### src/rtl/cfg_bus_arbiter.sv
// Round-robin arbiter for NUM_REQ requesters sharing one config bus.
// Writes issue back-to-back from IDLE; reads hold the bus for RD_LATENCY cycles and then return data to their owner.
module cfg_bus_arbiter #(
    parameter int NUM_REQ             = 4,
    parameter int CGRA_CFG_ADDR_WIDTH = 32,
    parameter int CGRA_CFG_DATA_WIDTH = 32,
    parameter int RD_LATENCY          = 1
) (
    input  logic                                                clk,
    input  logic                                                reset,
    input  logic [NUM_REQ-1:0]                                  req_vld,
    input  logic [NUM_REQ-1:0]                                  req_wr,
    input  logic [NUM_REQ-1:0][CGRA_CFG_ADDR_WIDTH-1:0]         req_addr,
    input  logic [NUM_REQ-1:0][CGRA_CFG_DATA_WIDTH-1:0]         req_data,
    output logic [NUM_REQ-1:0]                                  req_rdy,
    output logic [NUM_REQ-1:0]                                  rsp_vld,
    output logic [CGRA_CFG_DATA_WIDTH-1:0]                      rsp_data,
    output logic                                                cfg_wr_en,
    output logic [CGRA_CFG_ADDR_WIDTH-1:0]                      cfg_wr_addr,
    output logic [CGRA_CFG_DATA_WIDTH-1:0]                      cfg_wr_data,
    output logic                                                cfg_rd_en,
    output logic [CGRA_CFG_ADDR_WIDTH-1:0]                      cfg_rd_addr,
    input  logic [CGRA_CFG_DATA_WIDTH-1:0]                      cfg_rd_data,
    output logic                                                busy
);
    localparam int GW = $clog2(NUM_REQ);
    localparam int CW = $clog2(RD_LATENCY + 1);

    typedef enum logic [1:0] {S_IDLE, S_RD, S_RSP} state_t;

    state_t                         r_state, w_next;
    logic [GW-1:0]                  r_last, r_owner, w_gidx;
    logic [CW-1:0]                  r_cnt;
    logic [CGRA_CFG_ADDR_WIDTH-1:0] r_rd_addr, r_wr_addr;
    logic [CGRA_CFG_DATA_WIDTH-1:0] r_wr_data, r_rsp_data;
    logic                           r_wr_en;
    logic                           w_any, w_hs, w_hs_wr, w_hs_rd, w_rd_last;
    logic [NUM_REQ-1:0]             w_rdy;

    // Search starts one past the last winner so every requester gets a turn within NUM_REQ grants.
    always_comb begin
        w_any  = 1'b0;
        w_gidx = '0;
        for (int i = 1; i <= NUM_REQ; i++) begin
            if (!w_any && req_vld[GW'((int'(r_last) + i) % NUM_REQ)]) begin
                w_any  = 1'b1;
                w_gidx = GW'((int'(r_last) + i) % NUM_REQ);
            end
        end
    end

    assign w_hs      = w_any && (r_state == S_IDLE) && !reset;
    assign w_hs_wr   = w_hs && req_wr[w_gidx];
    assign w_hs_rd   = w_hs && !req_wr[w_gidx];
    assign w_rd_last = (r_state == S_RD) && (r_cnt == CW'(RD_LATENCY - 1));

    always_comb begin
        w_rdy = '0;
        if (w_hs) w_rdy[w_gidx] = 1'b1;
    end

    // FSM: state register
    always_ff @(posedge clk or posedge reset) begin
        if (reset) r_state <= S_IDLE;
        else       r_state <= w_next;
    end

    // FSM: next state
    always_comb begin
        w_next = r_state;
        case (r_state)
            S_IDLE:  if (w_hs_rd)   w_next = S_RD;
            S_RD:    if (w_rd_last) w_next = S_RSP;
            S_RSP:                  w_next = S_IDLE;
            default:                w_next = S_IDLE;
        endcase
    end

    // FSM: outputs
    always_comb begin
        req_rdy     = w_rdy;
        busy        = (r_state != S_IDLE);
        cfg_rd_en   = (r_state == S_RD);
        cfg_rd_addr = (r_state == S_RD) ? r_rd_addr : '0;
        rsp_vld     = '0;
        if (r_state == S_RSP) rsp_vld[r_owner] = 1'b1;
    end

    always_ff @(posedge clk or posedge reset) begin
        if (reset) begin
            r_last     <= GW'(NUM_REQ - 1);
            r_owner    <= '0;
            r_cnt      <= '0;
            r_rd_addr  <= '0;
            r_rsp_data <= '0;
            r_wr_en    <= 1'b0;
            r_wr_addr  <= '0;
            r_wr_data  <= '0;
        end else begin
            r_wr_en   <= w_hs_wr;
            r_wr_addr <= w_hs_wr ? req_addr[w_gidx] : '0;
            r_wr_data <= w_hs_wr ? req_data[w_gidx] : '0;
            if (w_hs) r_last <= w_gidx;
            if (w_hs_rd) begin
                r_owner   <= w_gidx;
                r_rd_addr <= req_addr[w_gidx];
                r_cnt     <= '0;
            end else if (r_state == S_RD) begin
                r_cnt <= r_cnt + CW'(1);
                if (w_rd_last) r_rsp_data <= cfg_rd_data;
            end
        end
    end

    assign cfg_wr_en   = r_wr_en;
    assign cfg_wr_addr = r_wr_en ? r_wr_addr : '0;
    assign cfg_wr_data = r_wr_en ? r_wr_data : '0;
    assign rsp_data    = r_rsp_data;

endmodule

### config.mk
export PLATFORM = asap7
export DESIGN_NAME = cfg_bus_arbiter
export DESIGN_NICKNAME = d
export VERILOG_FILES = /design/src/rtl/cfg_bus_arbiter.sv
export SDC_FILE = /design/constraint.sdc
export NUM_CORES = 1
export LEC_CHECK = 0
export ABC_AREA = 1
export BUFFER_PORTS_ARGS = -buffer_cell BUFx2_ASAP7_75t_R
export CORE_MARGIN = 2
export CORE_UTILIZATION = 45
export CORNER = WC
export DETAILED_ROUTE_END_ITERATION = 8
export PLACE_DENSITY = 0.76
export SYNTH_ARGS = -nofsm -noshare
export SYNTH_HDL_FRONTEND = slang
export SYNTH_SLANG_ARGS = --single-unit
export TNS_END_PERCENT = 10
### constraint.sdc
# times in ps, capacitances in fF
create_clock -name clk -period 1960 [get_ports clk]
set_input_delay 196 -clock clk [delete_from_list [all_inputs] [get_ports clk]]
set_output_delay 196 -clock clk [all_outputs]
set_load 10 [all_outputs]
### After elaboration in Yosys (flattened, before gate mapping)

Cells that the tools add are included.
Widths: inputs -> output; s select.

| word-level totals | value |
|---|---|
| input bits | 298 |
| bits in latches | 0 |
| output and inout port bits | 139 |
| bits in writable memories | 0 |
| memories | 0 |
| ROM bits | 0 |
| flip-flop bits (word level) | 136 |

| operators by class | value |
|---|---|
| equality and inequality tests | 4 |
| magnitude comparators | 8 |
| add/subtract/negate cells | 5 |
| multipliers | 0 |
| bitwise logic cells | 2 |
| shift-type cells | 0 |
| reduce and logical (&&, ||, !) cells | 20 |
| muxes and demuxes | 42 |
| div/mod/pow operators | 0 |

Operators with widths:

| operator | number |
|---|---|
| $mux 32 | 7 |
| $bmux 32 s2 | 2 |
| $mux 1 | 17 |
| $lt 2x4->1 const B | 4 |
| $mux 2 | 6 |
| $bmux 1 s2 | 5 |
| $logic_and 1x1->1 | 10 |
| $mux 4 | 2 |
| $lt 2x3->1 const B | 2 |
| $logic_not 1->1 | 5 |
| $add 2x1->2 const B | 2 |
| $add 2x2->2 const B | 2 |
| $demux 1 s2 | 2 |
| $ge 2x1->1 const B | 2 |
| $pmux 2 s2 | 1 |
| $reduce_bool 2->1 | 2 |
| $reduce_and 3->1 | 1 |
| $eq 2x1->1 const B | 1 |
| $eq 2x2->1 const B | 1 |
| $logic_not 2->1 | 1 |
| $ne 2x1->1 const B | 1 |
| $ne 2x2->1 const B | 1 |
| $not 1->1 | 2 |
| $reduce_and 2->1 | 1 |
| $add 1x1->1 const B | 1 |

### Longest topological paths before layout

| logic depth | value |
|---|---|
| depth in word-level cells | 20 |
| gate-level depth with buffers | 15 |
| depth with buffers taken out | 13 |

### Worst setup path before layout

OpenSTA, ideal clock, no wires.

| timing | value |
|---|---|
| kind | input-to-output |
| from | in req_vld[0] |
| to | out req_rdy[2] |
| slack | 1107.2 ps |
| cell stages on the path | 11 |
| data arrival time | 656.8 ps |
| cells stage by stage | INVx1 NAND2x1 NAND2x1 NAND2x2 OAI21x1 OAI21x1 NOR2x1 NAND2x1 BUFx2 BUFx2 AND3x1 |

| between the ends | value |
|---|---|
| cells in the longest elaborated chain, start to end | 18 |
| elaborated cells on any way between the ends | 34 |
| classes of those cells | order compare (2); mux (23); reduce/logical (9) |

RTL lines:

| element | line | source |
|---|---|---|
| from (decl) | 11 | `input logic [NUM_REQ-1:0] req_vld,` |
| $bmux 1 s2 | 45 | `if (!w_any && req_vld[GW'((int'(r_last) + i) % NUM_REQ)]) begin` |
| $mux 1 (not written as such) (2 in series) | 45 |  |
| $mux 1 | 45 |  |
| $logic_not 1->1 | 45 |  |
| $logic_and 1x1->1 | 45 |  |
| $mux 1 | 45 |  |
| $logic_not 1->1 | 45 |  |
| $logic_and 1x1->1 | 45 |  |
| $mux 1 | 45 |  |
| $logic_not 1->1 | 45 |  |
| $logic_and 1x1->1 | 45 |  |
| $mux 2 | 45 |  |
| $lt 2x3->1 (not written as such) / $ge 2x1->1 (equally long branches) | 59 | `if (w_hs) w_rdy[w_gidx] = 1'b1;` |
| $logic_and 1x1->1 (not written as such) | 59 |  |
| $mux 1 (not written as such) | 59 |  |
| $demux 1 s2 | 59 |  |
| $mux 4 * | 59 |  |
| to (decl) | 15 | `output logic [NUM_REQ-1:0] req_rdy,` |

Every way passes the cells marked *; elsewhere a longest branch is shown, timed or not. The select of a mux whose other input is x is not followed.

### Worst setup path after layout

| timing | value |
|---|---|
| from | reg r_last[0] |
| to | out req_rdy[3] |

| between the ends | value |
|---|---|
| cells in the longest elaborated chain, start to end | 19 |
| elaborated cells on any way between the ends | 38 |
| classes of those cells | add/sub (4); order compare (2); mux (23); reduce/logical (9) |

RTL lines:

| element | line | source |
|---|---|---|
| from (decl) | 32 | `logic [GW-1:0] r_last, r_owner, w_gidx;` |
| from (signal assigned) | 91 | `r_last <= GW'(NUM_REQ - 1);` |
| from (signal assigned) | 103 | `if (w_hs) r_last <= w_gidx;` |
| $add 2x1->2 | 45, 47 |  |
| $bmux 1 s2 | 45 |  |
| $mux 1 (not written as such) (2 in series) | 45 |  |
| $mux 1 | 45 |  |
| $logic_not 1->1 | 45 |  |
| $logic_and 1x1->1 | 45 |  |
| $mux 1 | 45 |  |
| $logic_not 1->1 | 45 |  |
| [2 not listed] | - |  |
| $logic_not 1->1 | 45 |  |
| $logic_and 1x1->1 | 45 |  |
| $mux 2 | 45 |  |
| $lt 2x3->1 (not written as such) / $ge 2x1->1 (equally long branches) | 59 |  |
| $logic_and 1x1->1 (not written as such) | 59 |  |
| $mux 1 (not written as such) | 59 |  |
| $demux 1 s2 | 59 |  |
| $mux 4 * | 59 |  |

Marked as above.

==> impl_metrics.csv <==
group,metric,value,unit
grt,grt.total_usage,0.112,
yosys,ys_seq_area_frac,0.391,
clock_network,cts_buffers,17,
pwr,p_per_area,3640,nW/um^2
sta,finalHoldViolations,0,
drt,wl_per_cell,2.60,um
placed_design,place.gp.congestion,0.593,
clock_network,cts_root_buf,"BUFx4",
clock_network,clk_latency,123,ps
sta,tightest_slew,273,ps
yosys,synthArstFlopShare,1.00,
sta,rsz0062_at_grt,"no",
status,outcome,"finished clean",
yosys,synth_cells,968,
setup_path,crit_type,"reg -> out",
drt,finalWirelength,4250,um
drt,routed-wl-m3,1870,um
floorplanning,num_rows,62,
floorplanning,die-area,446,um^2
clock_network,cts_buffer_depth,2,
sta,maxSlewHeadroom,0.145,
placed_design,port_buffers,436,
sta,setup_violations,0,
setup_path,startpoint,"r_last[0]$_DFFE_PP1P_",
clock_network,ctsHtreeMaxLevel,4,
grt,grt-ovfl-total,0,
floorplanning,core_area,286,um^2
final_layout,final_layout_size_suffix_gt1_frac,0.374,
sta,finalSetupTns,0,ps
final_layout,layout-area-overhead-vs-synth,31.0,%
clock_network,post-cts-setup-buffers,0,
pwr,ir_worst_vdd,1990,uV
grt,grt_pass1_vias,10559,
pwr,leakage,1720,nW
floorplanning,die_w,21.1,um
drt,viasPerCell,6.92,
yosys,synth-seq-cells,136,
drt,route.detailed.drc,0,
run,drv_cap,0,
sta,fin_crit_sh,0.607,
drt,firstDrtPassIters,4,
setup_path,crit_arrival,993,ps
clock_network,path_clk_slew,23,ps
grt,grt_start_max_net_pins,66,
sta,clock.fmax,841,MHz
clock_network,clkSinkCount,136,
final_layout,antenna_cells,0,
yosys,synth_cell_types,29,
floorplanning,start_util,0.462,
yosys,ys_warn_count,1,
floorplanning,die_h,21.1,um
sta,worst_slack,771,ps
setup_path,r2r_start,"r_last[0]$_DFFE_PP1P_",
sta,slew_viol_final,0,
drt,wl_m2,1350,um
setup_path,critical_path.max_fanout,35,
drt,drtIter0Drc,216,
final_layout,nets,1795,
placed_design,place_worst_setup_slack,851,ps
setup_path,worst_ep_required_time,1764,ps
yosys,syn_area_per_cell,0.136,um^2
setup_path,startpoint_type,"flip-flop",
yosys,ys.flop_type,"DFFASRHQNx1",
yosys,netlist_area,132,um^2
clock_network,cts-resized-gates,0,
clock_network,hold_buffers,0,
placed_design,place_hpwl,3420,um
floorplanning,num_io_pins,437,
grt,grt_pass1_wl,6270,um
sta,clock_skew,8.37,ps
drt,route.m4.wl,616,um
hold_path,worstHoldStart,"r_rd_addr[15]$_DFFE_PP0P_",
drt,final_antenna_net_count,0,
drt,vias,11298,
setup_path,critical_path.endpoint_type,"output port",
clock_network,cts_tree,"done",
sta,period_needed,1189,ps
hold_path,hp-class,"reg -> reg",
[critical path, cell delays in order (launching register included)]
cell and delay, ps:
DFFASRHQNx1 87, BUFx2 77, INVx4 49, NAND2x1 30, AOI21x1 24, NOR2x1 45
NOR2x1 39, INVx1 28, NAND2x2 99, NAND2x1 63, INVx3 76, BUFx2 106
AND3x1 58, BUFx2 60
[worst paths after layout]
path	endpoint	slack, ps	cells past startpoint
worst max-delay path	req_rdy[3]	771	13
worst min-delay path	r_rd_addr[15]$_DFFE_PP0P_	94	3
max in group asynchronous	r_wr_data[19]$_DFF_PP0_	1624	3
min in group asynchronous	r_rd_addr[1]$_DFFE_PP0P_	128	2
worst min register to register	r_rd_addr[15]$_DFFE_PP0P_	94	3
worst max register to register	r_wr_data[11]$_DFF_PP0_	855	14
[registers in the layout (all words and copies together), names as in the netlist]
name,count
r_rd_addr,32
r_wr_addr,32
r_wr_data,32
rsp_data,32
r_last,2
r_owner,2
r_state,2
cfg_wr_en,1
r_cnt,1
[stage by stage]
stage	hold slack (ps)	power, W	cells	util	cell area, um^2
floorplan	90.2	0.000515	1103	-	138
global placement	93.8	0.000564	1602	0.587	168
detailed placement	94.9	0.000568	1602	0.587	168
CTS	94.7	0.000632	1633	0.605	173
global route	95.1	0.000655	1633	0.605	173
finish	93.7	0.000629	1633	0.605	173
[placed cells by master (no fill, tap or decap), types with 22 or more instances in the layout]
cell type	Yosys	layout
BUFx2	64	454
AOI21x1	75	75
DFFASRHQNx1	136	136
TIEHIx1	1	136
INVx1	82	80
AOI22x1	64	64
AO21x1	34	34
OAI21x1	75	75
AND3x1	135	135
OA21x2	33	33
NAND2x1	80	80
NOR2x1	123	123
NOR2x2	22	22
[metal layers]
metal / share of wire / GRT usage
M2: 0.32 / 0.220
M3: 0.44 / 0.205
M4: 0.14 / 0.0679
M5: 0.097 / 0.0647
M6: 0 / 0
M7: 0 / 0
[synth_stat cells (10+ instances only)]
master | instances | share of area
BUFx3 | 10 | 0.0066
NOR2x1 | 123 | 0.082
AOI21x1 | 75 | 0.066
NAND2x1 | 80 | 0.053
AOI22x1 | 64 | 0.071
NOR2x2 | 22 | 0.024
AND3x1 | 135 | 0.090
OA21x2 | 33 | 0.026
INVx1 | 82 | 0.027
AO21x1 | 34 | 0.023
BUFx2 | 64 | 0.035
OAI21x1 | 75 | 0.066
DFFASRHQNx1 | 136 | 0.39
[layout make-up]
cell class / instances / area [um^2]
timing repair buffer: 457 / 33.5
inverter: 85 / 3.86
fill: 1565 / 113
tie: 136 / 5.95
sequential: 136 / 51.6
tap: 124 / 3.62
clock buffer: 26 / 4.72
clock inverter: 5 / 0.394
multi-input combinational: 664 / 69.1
[cells by family (layout without fill, tap and decap cells)]
kind of cell           count (synthesis)  in the layout  synth area share
AND/OR/NAND/NOR                      380            380             0.268
AO/OA/AOI/OAI                        282            282             0.253
buffers and inverters                167            573            0.0849
flip-flops                           136            136             0.391
XOR/XNOR                               2              2           0.00243
other                                  1            136          0.000332
[power breakdown]
part / total, W / switching, W / internal (W)
Sequential: 0.000114 / 0.0000116 / 0.000102
Combinational: 0.000451 / 0.000308 / 0.000142
Clock: 0.0000640 / 0.0000248 / 0.0000391
Total: 0.000629 / 0.000345 / 0.000283
No activity file was read; power rests on OpenSTA's default activity.
